**config.mk**
```make
export PLATFORM = ihp-sg13g2
export DESIGN_NAME = pipe_stage_reg
export DESIGN_NICKNAME = d
export VERILOG_FILES = /design/src/rtl/pipe_pkg.sv /design/src/rtl/register_nbit.sv /design/src/rtl/pipe_stage_reg.sv
export SDC_FILE = /design/constraint.sdc
export NUM_CORES = 1
export LEC_CHECK = 0
export BUFFER_PORTS_ARGS = -buffer_cell sg13g2_buf_2
export CAP_MARGIN = 10
export CORE_UTILIZATION = 45
export DETAILED_ROUTE_END_ITERATION = 12
export GPL_TIMING_DRIVEN = 0
export PLACE_DENSITY = 0.79
export SYNTH_ARGS = -nofsm -noshare
export SYNTH_HDL_FRONTEND = slang
export SYNTH_SLANG_ARGS = --single-unit
export TNS_END_PERCENT = 5
```
**constraint.sdc**
```tcl
create_clock -name clk -period 1.1 [get_ports clk]
set_clock_uncertainty 0.05 [all_clocks]
set_input_delay 0.11 -clock clk [delete_from_list [all_inputs] [get_ports clk]]
set_output_delay 0.11 -clock clk [all_outputs]
set_load 0.005 [all_outputs]
```
**src/rtl/pipe_pkg.sv**
```systemverilog
// Shared pipeline types and constants for the RISC-V stage registers.
package pipe_pkg;

  typedef enum logic [1:0] {
    PS_EMPTY,
    PS_FULL,
    PS_SKID
  } pipe_state_e;

  localparam logic [31:0] NOP_INSN = 32'h0000_0013;

endpackage

```
**src/rtl/register_nbit.sv**
```systemverilog
// WIDTH-bit enabled register with asynchronous active-low reset to RST_VAL.
module register_nbit #(
  parameter int unsigned          WIDTH   = 32,
  parameter logic [WIDTH-1:0]     RST_VAL = '0
) (
  input  logic             clk,
  input  logic             rst_n,
  input  logic             en,
  input  logic [WIDTH-1:0] d,
  output logic [WIDTH-1:0] q
);

  always_ff @(posedge clk or negedge rst_n) begin
    if (!rst_n) begin
      q <= RST_VAL;
    end else if (en) begin
      q <= d;
    end
  end

endmodule

```
**src/rtl/pipe_stage_reg.sv**
```systemverilog
// Pipeline stage register: valid/ready handshake, 2-entry skid buffer, flush.
// All outputs decode from registered state, so no input-to-output comb path.
module pipe_stage_reg
  import pipe_pkg::*;
#(
  parameter int unsigned      WIDTH     = 32,
  parameter logic [WIDTH-1:0] RST_VAL   = '0,
  parameter logic [WIDTH-1:0] FLUSH_VAL = '0
) (
  input  logic             clk,
  input  logic             rst_n,
  input  logic             flush,
  input  logic             in_valid,
  output logic             in_ready,
  input  logic [WIDTH-1:0] in_data,
  output logic             out_valid,
  input  logic             out_ready,
  output logic [WIDTH-1:0] out_data,
  output logic [1:0]       occupancy
);

  pipe_state_e      state_q, state_d;
  logic             main_en, skid_en;
  logic [WIDTH-1:0] main_d, skid_d, main_q, skid_q;

  register_nbit #(.WIDTH(WIDTH), .RST_VAL(RST_VAL)) u_main (
    .clk   (clk),
    .rst_n (rst_n),
    .en    (main_en),
    .d     (main_d),
    .q     (main_q)
  );

  register_nbit #(.WIDTH(WIDTH), .RST_VAL(RST_VAL)) u_skid (
    .clk   (clk),
    .rst_n (rst_n),
    .en    (skid_en),
    .d     (skid_d),
    .q     (skid_q)
  );

  always_ff @(posedge clk or negedge rst_n) begin
    if (!rst_n) begin
      state_q <= PS_EMPTY;
    end else begin
      state_q <= state_d;
    end
  end

  always_comb begin
    state_d = state_q;
    main_en = 1'b0;
    main_d  = in_data;
    skid_en = 1'b0;
    skid_d  = in_data;
    if (flush) begin
      state_d = PS_EMPTY;
      main_en = 1'b1;
      main_d  = FLUSH_VAL;
      skid_en = 1'b1;
      skid_d  = FLUSH_VAL;
    end else begin
      unique case (state_q)
        PS_EMPTY: begin
          if (in_valid) begin
            main_en = 1'b1;
            state_d = PS_FULL;
          end
        end
        PS_FULL: begin
          if (in_valid && out_ready) begin
            main_en = 1'b1;
          end else if (in_valid) begin
            skid_en = 1'b1;
            state_d = PS_SKID;
          end else if (out_ready) begin
            state_d = PS_EMPTY;
          end
        end
        PS_SKID: begin
          // Upstream sees in_ready=0 here, so in_valid is deliberately ignored.
          if (out_ready) begin
            main_en = 1'b1;
            main_d  = skid_q;
            state_d = PS_FULL;
          end
        end
        default: state_d = PS_EMPTY;
      endcase
    end
  end

  always_comb begin
    out_valid = 1'b0;
    in_ready  = 1'b1;
    occupancy = 2'd0;
    unique case (state_q)
      PS_FULL: begin
        out_valid = 1'b1;
        occupancy = 2'd1;
      end
      PS_SKID: begin
        out_valid = 1'b1;
        in_ready  = 1'b0;
        occupancy = 2'd2;
      end
      default: ;
    endcase
  end

  assign out_data = main_q;

endmodule

```
==> results of run 1 <==
## worst max-delay path by stage
stage / from / to / slack, ps / cells after the start
after CTS: state_q[0] / u_main.q[5] / -40 / 9
after global placement: rst_n / u_main.q[13] / -130 / 1
after detailed placement: state_q[1] / u_skid.q[3] / -250 / 6
after floorplan: state_q[0] / u_main.q[10] / 90 / 7
after global routing: state_q[0] / u_main.q[4] / -110 / 9
final: state_q[0] / u_main.q[5] / -30 / 9
## metrics by stage
| step | TNS, ps | power [mW] | std cells |
|---|---|---|---|
| after floorplan | 0 | 3.646 | 295 |
| after global placement | -8164 | 3.836 | 367 |
| after detailed placement | -13700 | 3.870 | 393 |
| after CTS | -522.2 | 5.877 | 470 |
| after global routing | -3002 | 6.086 | 476 |
| final | -520.6 | 5.895 | 476 |
## layer usage
layer	track usage (%)	vias up	share of wire, %
Metal2	20.91	1195	56
Metal4	0.02114	0	1.5
Metal1	-	1368	-
Metal3	11.78	27	42
Metal5	0	-	0
## flip-flops by register name, summed over array words and instances, names as in the netlist
name      cells
u_main.q     32
state_q       2
u_skid.q     32
## cell families after synthesis
group / Yosys count / share of synthesized area, %
AND/OR/NAND/NOR: 75 / 11.05
multiplexers: 32 / 10.25
AO/OA/AOI/OAI: 69 / 13.17
XOR/XNOR: 1 / 0.2540
flip-flops: 66 / 56.57
buffers and inverters: 52 / 8.698
## critical path, delay by kind of cell, from the launching register on
kind | cells | cell delay, ps
AO/OA/AOI/OAI | 2 | 190
flip-flops | 1 | 200
AND/OR/NAND/NOR | 2 | 190
buffers and inverters | 5 | 400
## power by group through the flow
| stage | Sequential (mW) | Combinational [mW] | Clock, mW |
|---|---|---|---|
| 2_1_floorplan | 3.45 | 0.196 | 0 |
| 3_3_place_gp | 3.45 | 0.384 | 0 |
| 3_5_place_dp | 3.45 | 0.416 | 0 |
| 4_1_cts | 3.42 | 0.558 | 1.90 |
| 5_1_grt | 3.43 | 0.639 | 2.02 |
| 6_report | 3.42 | 0.589 | 1.88 |
## cells in the final DEF, fill, tap and decap left out, drive strengths merged, types with 2 or more instances in the layout
cell type and n:
dlygate4sd3 35, nand2b 2, buf 150, o21ai 34, a21o 32, inv 48, mux2 32, nor2b 2
and2 33, nand2 34, or2 2, dfrbpq 66, a21oi 2
## layout make-up
class | count | share of cell area, %
plain buffers | 17 | 4.607
multi-input cells | 177 | 24.36
inverters | 34 | 2.326
flip-flops and latches | 66 | 39.51
clock buffers | 17 | 4.784
clock inverters | 14 | 0.9302
repair buffers | 151 | 23.48
## timing repair
item,4_1_cts,5_1_grt
setup buffers,13,5
hold endpoints to repair,34,1
pin swaps,5,4
resized for setup,48,19
hold buffers,34,1
setup endpoints to repair,60,57
==> key figures, run 1 <==
Status
  – Run status: complete, but fails checks
  – Violated checks: max-fanout violations, negative setup slack

Place
  – Port bufs: 72
  – DP HPWL: 8554 um
  – Dpl ws: -246.8 ps
  – Global placement routability congestion: 0.4907
  – Placement Cell Area: 6557 um2

Final layout
  – Layout cell share with drive strength beyond 1: 29.41%
  – Layout Utilization: 66.53%
  – Area of the multi-input gates: 1996 um2
  – Fillers: 568
  – Register area: 3237 um2
  – Layout area overhead: 43.33%
  – Diodes inserted: 0
  – Post-route cell area: 8192 um2
  – # nets final: 501

Floorplan
  – Rows: 29
  – Die width: 147.7 um
  – Die height: 147.7 um
  – Core region area: 12,310 um2
  – IO Pins: 73
  – Tapcell count: 0
  – DIE AREA: 21,810 um2
  – Initial Util: 46.42%

Synthesis
  – Post-synth top cells: dfrbpq_1 (66), o21ai_1 (34), and2_1 (33), inv_1 (33), nand2_1 (33)
  – Seq cells post-synth: 66
  – Syn Std Cell Area: 5715 um2
  – Count leader, synth: dfrbpq_1
  – Yosys top cell area share: 56.57%
  – Synth top area cells: dfrbpq_1 (57%), mux2_1 (9.2%), a21o_1 (7.1%)
  – Syn Inst Count: 295
  – Main synth FF type: dfrbpq_1
  – YS warnings: 1
  – Cell variety after synth: 24
  – Post-synthesis sequential area ratio: 56.57%
  – Yosys top cell by area: dfrbpq_1
  – Syn Nets: 332
  – Synth Area per Inst: 19.37 um2

Critical path
  – Worst reg2reg endpoint: u_main.q[5]
  – Crit start category: flop
  – R2R Path Start: state_q[0]
  – WS Path Type: flop to flop
  – Worst Setup End Kind: flop
  – CP most frequent cell: buf_8
  – Required time worst endpoint: 1270 ps
  – Crit-path slowest cell: dfrbpq_2
  – Crit path largest cell delay: 200 ps
  – CP cell instances: nand2b_2, inv_4, nand2_2, buf_8, a21oi_2, buf_2, buf_8, buf_16, a21o_1
  – WP data arrival: 1300 ps
  – Crit-path max FO: 8
  – Reg2Reg Depth: 9
  – Reg-to-reg slack, setup: -30 ps

Pwr
  – Clock network fraction of design power: 31.9%
  – Power per cell area: 719.6 nW/um2
  – Pleak: 339.0 nW
  – Combinational fraction of design power: 10.0%
  – Cell Int Power: 4.888 mW
  – Flop pwr share: 58.1%
  – Sw Share: 17.08%
  – Switching pwr: 1.007 mW
  – Peak VDD IR: 13,490 uV

Worst hold path
  – Hold-critical path depth: 4
  – Hold endpoint: u_main.q[22]
  – Hold Path Class: input pin to flop
  – Hold_sp: flush

Global route
  – Initial antenna violation count: 0
  – First-pass GRT wire length: 19,020 um
  – Vias in the first global route: 2,818
  – Largest net degree at the start of global routing: 17
  – Grt total ovfl: 0
  – Total GRT Usage: 7.908%

Clock tree
  – Clock sink count: 66
  – Clock slew at reported path FFs: 30 ps
  – Max Buffers Root-to-Sink: 2
  – Root buf cell: buf_4
  – Inserted Clock Buffers: 17
  – Clock H-tree levels: 4
  – CTS tree: built
  – Clk Latency, worst-skew pair: 340 ps

Drt
  – DRT Metal2 WL: 6866 um
  – Routed WL per cell: 25.58 um
  – Final ANT Viol Nets: 0
  – Metal3 WL: 5128 um
  – DRC: 0
  – Routed WL: 12,170 um
  – Initial DRC count: 139
  – WL Metal4: 179 um
  – Total iterations of the first detailed-routing run: 4
  – Vias per inst: 5.441
  – Routed via count: 2,590

Flow run
  – Max-cap violations: 0

STA
  – Tcrit/Tclk final: 102.7%
  – Max-fanout violation count: 1
  – Hold slack: 55.36 ps
  – Slew @ Worst Pin: 249.0 ps
  – Hold Fails Final Rpt: 0
  – Tmin final: 1130 ps
  – Count of final setup violators: 27
  – Slew margin rel.: 90.07%
  – Fin worst setup slack: -29.78 ps
  – RSZ-0062 raised after global routing: yes
  – F_max: 885.1 MHz
  – Fin. max-slew vios: 0
Note: power is estimated with default switching activity, not from simulation.
==> run 2: changes to the inputs <==
--- a/config.mk
+++ b/config.mk
@@ -11,6 +11,7 @@
 export DETAILED_ROUTE_END_ITERATION = 12
 export GPL_TIMING_DRIVEN = 0
 export PLACE_DENSITY = 0.79
+export RECOVER_POWER = 100
 export SYNTH_ARGS = -nofsm -noshare
 export SYNTH_HDL_FRONTEND = slang
 export SYNTH_SLANG_ARGS = --single-unit
==> key figures, run 2 (synthesized netlist as in run 1, its figures left out) <==
Pwr
  – Pleak: 339.0 nW
  – Peak VDD IR: 13,490 uV
  – Pwr Total: 5.893 mW
  – Power per cell area: 720.0 nW/um2

Critical path
  – Crit path largest cell delay: 200 ps
  – CP most frequent cell: buf_8
  – Critical path's top delay family: buffers and inverters
  – Crit-path max FO: 8
  – WS Path Type: flop to flop
  – CP cell instances: nand2b_2, inv_4, nand2_2, buf_8, a21oi_2, buf_2, buf_8, buf_16, a21o_1
  – CP Buf/Inv Count: 5
  – WP data arrival: 1300 ps
  – Crit-path slowest cell: dfrbpq_2
  – Worst Setup End Kind: flop
  – Required time worst endpoint: 1270 ps
  – Crit start category: flop

Floorplan
  – Tapcell count: 0
  – Die width: 147.7 um
  – IO Pins: 73
  – Core region area: 12,310 um2
  – DIE AREA: 21,810 um2
  – Initial Util: 46.42%
  – Rows: 29
  – Die height: 147.7 um

Drt
  – Vias per inst: 5.435
  – WL Metal4: 139 um
  – DRC: 0
  – Routed via count: 2,587
  – Routed WL per cell: 25.58 um
  – Initial DRC count: 139
  – Max layer used: Metal4
  – Metal3 WL: 5122 um
  – Routed WL: 12,180 um
  – Total iterations of the first detailed-routing run: 4
  – Final ANT Viol Nets: 0
  – DRT Metal2 WL: 6915 um

Place
  – Port bufs: 72
  – DP HPWL: 8554 um
  – Global placement routability congestion: 0.4907

Global route
  – Largest net degree at the start of global routing: 17
  – First-pass GRT wire length: 19,020 um
  – Initial antenna violation count: 0
  – Total GRT Usage: 7.908%
  – Vias in the first global route: 2,818
  – Grt total ovfl: 0

Final layout
  – Highest-count cells in the layout ignoring fill and taps: buf_2 (73), dfrbpq_1 (64), inv_1 (47)
  – Biggest regs: u_main.q x32, u_skid.q x32, state_q x2
  – Layout area overhead: 43.21%
  – Fillers: 570
  – # nets final: 501
  – Commonest non-fill, non-tap cell in the layout: buf_2
  – Diodes inserted: 0
  – Layout cell share with drive strength beyond 1: 28.57%

Clock tree
  – Clock sink count: 66
  – Clock H-tree levels: 4
  – Inserted Clock Buffers: 17
  – Clock slew at reported path FFs: 30 ps
  – CTS tree: built
  – Clk Latency, worst-skew pair: 340 ps
  – Max Buffers Root-to-Sink: 2
  – Root buf cell: buf_4

STA
  – RSZ-0062 raised after global routing: yes
  – Hold Fails Final Rpt: 0
  – Max-fanout violation count: 1
  – Fin worst setup slack: -29.77 ps
  – F_max: 885.1 MHz
  – Tmin final: 1130 ps
  – Hold slack: 55.32 ps
  – Fin. max-slew vios: 0
  – Count of final setup violators: 27
  – Slew margin rel.: 90.07%
  – Slew @ Worst Pin: 249.0 ps
  – Tcrit/Tclk final: 102.7%

Worst hold path
  – Hold Path Class: input pin to flop

Flow run
  – Max-cap violations: 0

Status
  – Violated checks: max-fanout violations, negative setup slack
  – Run status: complete, but fails checks
run 2: changes by cell type in the layout (fill, tap and decap cells not counted):
cell | previous run | this run
buf_1 | 23 | 27
buf_2 | 77 | 73
run 2: repair_timing:
action	in CTS	in global routing
pin swaps	5	4
gates cloned	0	0
setup buffers	13	5
endpoints found under the hold margin	34	1
hold buffers	34	1
endpoints found under the setup margin	60	57
gates resized for setup	48	19
run 2: through the flow:
step	std cells	setup TNS [ps]	worst slack, ps	util (%)	cell area, um2
global route	476	-3002	-105.6	66.48	8185
global placement	367	-8164	-127.5	51.72	6369
detailed placement	393	-13700	-246.8	53.26	6557
floorplan	295	0	93.23	-	5715
finish	476	-519.2	-29.77	66.48	8185
CTS	470	-522.2	-37.96	64.62	7956
run 2: worst paths after layout:
kind / to / slack [ps] / cells after the start / start
max: u_main.q[5] / -30 / 9 / state_q[0]
min: u_main.q[22] / 60 / 4 / flush
max reg2reg: u_main.q[5] / -30 / 9 / state_q[0]
min reg2reg: u_skid.q[21] / 250 / 2 / u_skid.q[21]
max in group asynchronous: u_skid.q[8] / 190 / 5 / rst_n
min in group asynchronous: u_skid.q[15] / 210 / 3 / rst_n
run 2: report_power, final:
part           internal (mW)  switching (mW)
Combinational          0.365           0.222
Sequential              3.39          0.0375
Clock                   1.13           0.747
Total                   4.89            1.01
run 2: area by class of cell:
type | count | area (um2) | area share [%]
plain buffers | 17 | 377.4 | 4.611
clock buffers | 17 | 391.9 | 4.788
clock inverters | 14 | 76.20 | 0.9311
inverters | 34 | 190.5 | 2.328
multi-input cells | 177 | 1996 | 24.38
flip-flops and latches | 66 | 3237 | 39.55
repair buffers | 151 | 1916 | 23.41
run 2: metal layers:
metal | up-vias | global-route usage (%)
Metal1 | 1367 | -
Metal2 | 1193 | 20.91
Metal3 | 27 | 11.78
Metal5 | - | 0
Metal4 | 0 | 0.02114
run 2: worst min-delay path, stage by stage:
cell	delay (ps)
buf_2	70
a21oi_2	50
buf_8	80
a21o_1	100
==> run 3: changes to the inputs <==
--- a/config.mk
+++ b/config.mk
@@ -7,10 +7,11 @@
 export LEC_CHECK = 0
 export BUFFER_PORTS_ARGS = -buffer_cell sg13g2_buf_2
 export CAP_MARGIN = 10
-export CORE_UTILIZATION = 45
+export CORE_UTILIZATION = 50
+export CTS_CLUSTER_SIZE = 6
 export DETAILED_ROUTE_END_ITERATION = 12
 export GPL_TIMING_DRIVEN = 0
-export PLACE_DENSITY = 0.79
+export PLACE_DENSITY = 0.86
 export RECOVER_POWER = 100
 export SYNTH_ARGS = -nofsm -noshare
 export SYNTH_HDL_FRONTEND = slang
==> constraint.sdc (replaced) <==
create_clock -name clk -period 1.36 [get_ports clk]
set_clock_uncertainty 0.05 [all_clocks]
set_input_delay 0.136 -clock clk [delete_from_list [all_inputs] [get_ports clk]]
set_output_delay 0.136 -clock clk [all_outputs]
set_load 0.005 [all_outputs]
==> key figures, run 3 (synthesized netlist as in run 1, its figures left out) <==
Drt
  – Initial DRC count: 125
  – Total iterations of the first detailed-routing run: 5
  – DRC: 0
  – DRT Metal2 WL: 6457 um
  – Routed WL: 12,040 um
  – Metal3 WL: 5173 um
  – Final ANT Viol Nets: 0
  – Vias per inst: 5.635
  – Routed WL per cell: 26.29 um
  – WL Metal4: 409 um
  – Routed via count: 2,581

Critical path
  – Worst Setup End Kind: flop
  – CP startpoint: state_q[0]
  – Crit path largest cell delay: 200 ps
  – R2R Path Start: state_q[0]
  – Required time worst endpoint: 1530 ps
  – WS Path Type: flop to flop
  – Crit start category: flop
  – Crit-path max FO: 8
  – WP data arrival: 1420 ps
  – Crit-path slowest cell: dfrbpq_1
  – CP cell instances: nand2b_2, inv_4, nand2_2, buf_8, a21oi_2, buf_8, buf_2, a21o_1
  – CP most frequent cell: buf_8

Global route
  – Largest net degree at the start of global routing: 17
  – Initial antenna violation count: 0
  – Vias in the first global route: 2,808
  – First-pass GRT wire length: 18,840 um
  – Grt total ovfl: 0
  – Total GRT Usage: 8.570%

Clock tree
  – Inserted Clock Buffers: 17
  – Clk Latency, worst-skew pair: 330 ps
  – Setup repair bufs after CTS: 0
  – Clock slew at reported path FFs: 30 ps
  – Max Buffers Root-to-Sink: 2
  – Root buf cell: buf_4
  – CTS tree: built
  – Clock sink count: 66
  – Clock H-tree levels: 4

Final layout
  – Fillers: 496
  – Layout area overhead: 32.13%
  – Biggest regs: u_main.q x32, u_skid.q x32, state_q x2
  – Highest-count cells in the layout ignoring fill and taps: dfrbpq_1 (66), buf_1 (54), buf_2 (49)
  – # nets final: 483
  – Commonest non-fill, non-tap cell in the layout: dfrbpq_1
  – Layout cell share with drive strength beyond 1: 19.21%
  – Diodes inserted: 0
  – Final non-filler cell total: 458

Place
  – Global placement routability congestion: 0.5044
  – Placed instance count: 393
  – Dpl ws: 3.984 ps
  – Port bufs: 72
  – DP HPWL: 8994 um

Status
  – Violated checks: max-fanout violations
  – Run status: complete, but fails checks

Floorplan
  – Initial Util: 52.55%
  – Tapcell count: 0
  – IO Pins: 73
  – Die width: 141.9 um
  – Die height: 141.9 um
  – DIE AREA: 20,140 um2
  – Core region area: 10,880 um2
  – Rows: 27

Worst hold path
  – Hold_sp: in_valid
  – Hold Path Class: input pin to flop

STA
  – Setup TNS Final: 0 ps
  – Fin. max-slew vios: 0
  – Tcrit/Tclk final: 92.53%
  – Tmin final: 1258 ps
  – RSZ-0062 raised after global routing: no
  – Hold Fails Final Rpt: 0
  – F_max: 794.6 MHz
  – Fin worst setup slack: 101.5 ps
  – Slew margin rel.: 90.19%
  – Slew @ Worst Pin: 245.9 ps
  – Count of final setup violators: 0
  – Max-fanout violation count: 1

Pwr
  – Pleak: 270.3 nW
  – Power per cell area: 615.1 nW/um2
  – Peak VDD IR: 10,590 uV

Flow run
  – Max-cap violations: 0
## run 3: changes by cell type in the layout (fill, tap and decap cells not counted), moves of 6 or more
cell,change
buf_16,-6
buf_1,+27
buf_8,-12
buf_2,-24
## run 3: stage by stage
step / util (%) / cell area, um2 / total power [mW] / hold slack [ps]
6_report: 69.44 / 7552 / 4.645 / 26.94
5_1_grt: 69.44 / 7552 / 4.808 / 35.27
4_1_cts: 69.72 / 7582 / 4.673 / 9.310
3_5_place_dp: 60.29 / 6557 / 3.132 / 238.6
3_3_place_gp: 58.56 / 6369 / 3.101 / 236.5
2_1_floorplan: - / 5715 / 2.949 / 181.6
## run 3: layout make-up
class                           count  area, um2  share of cell area [%]
Multi-Input combinational cell    177       1989                   26.33
Buffer                             18      297.6                   3.940
Sequential cell                    66       3233                   42.82
Inverter                           34      190.5                   2.523
Timing Repair Buffer              132       1374                   18.19
Clock buffer                       17      391.9                   5.190
Clock inverter                     14      76.20                   1.009
## run 3: critical path: cells and delay by family (launching register included)
family	cells	cell delay (ps)
AOI/OAI and AO/OA	2	290
buffers and inverters	4	390
DFF	1	200
and+or+nand+nor	2	210
## run 3: where the power goes
group / total [mW] / internal (mW) / switching [mW]
Clock: 1.49 / 0.917 / 0.570
Sequential: 2.77 / 2.74 / 0.0289
Combinational: 0.390 / 0.221 / 0.169
Total: 4.64 / 3.88 / 0.769
## run 3: routing by layer
metal,part of all wire [%],vias to the layer above,global-route usage [%]
Metal1,-,1329,-
Metal2,54,1192,22.45
Metal3,43,60,12.90
Metal4,3.4,0,0.02307
Metal5,0,-,0
## run 3: final timing paths
kind                           endpoint  slack (ps)  cells after the start
max                        u_main.q[20]         100                      8
min                          state_q[1]          30                      3
max reg2reg                u_main.q[20]         100                      8
min reg2reg                u_skid.q[11]         250                      2
max in group asynchronous   u_skid.q[9]         600                      4
min in group asynchronous  u_skid.q[14]          80                      2
## run 3: what timing repair did
| item | in CTS | in global routing |
|---|---|---|
| hold buffers | 34 | 0 |
| resized for setup | 1 | 15 |
| endpoints found under the hold margin | 34 | 0 |
| endpoints found under the setup margin | 3 | 51 |
| pin swaps | 0 | 1 |
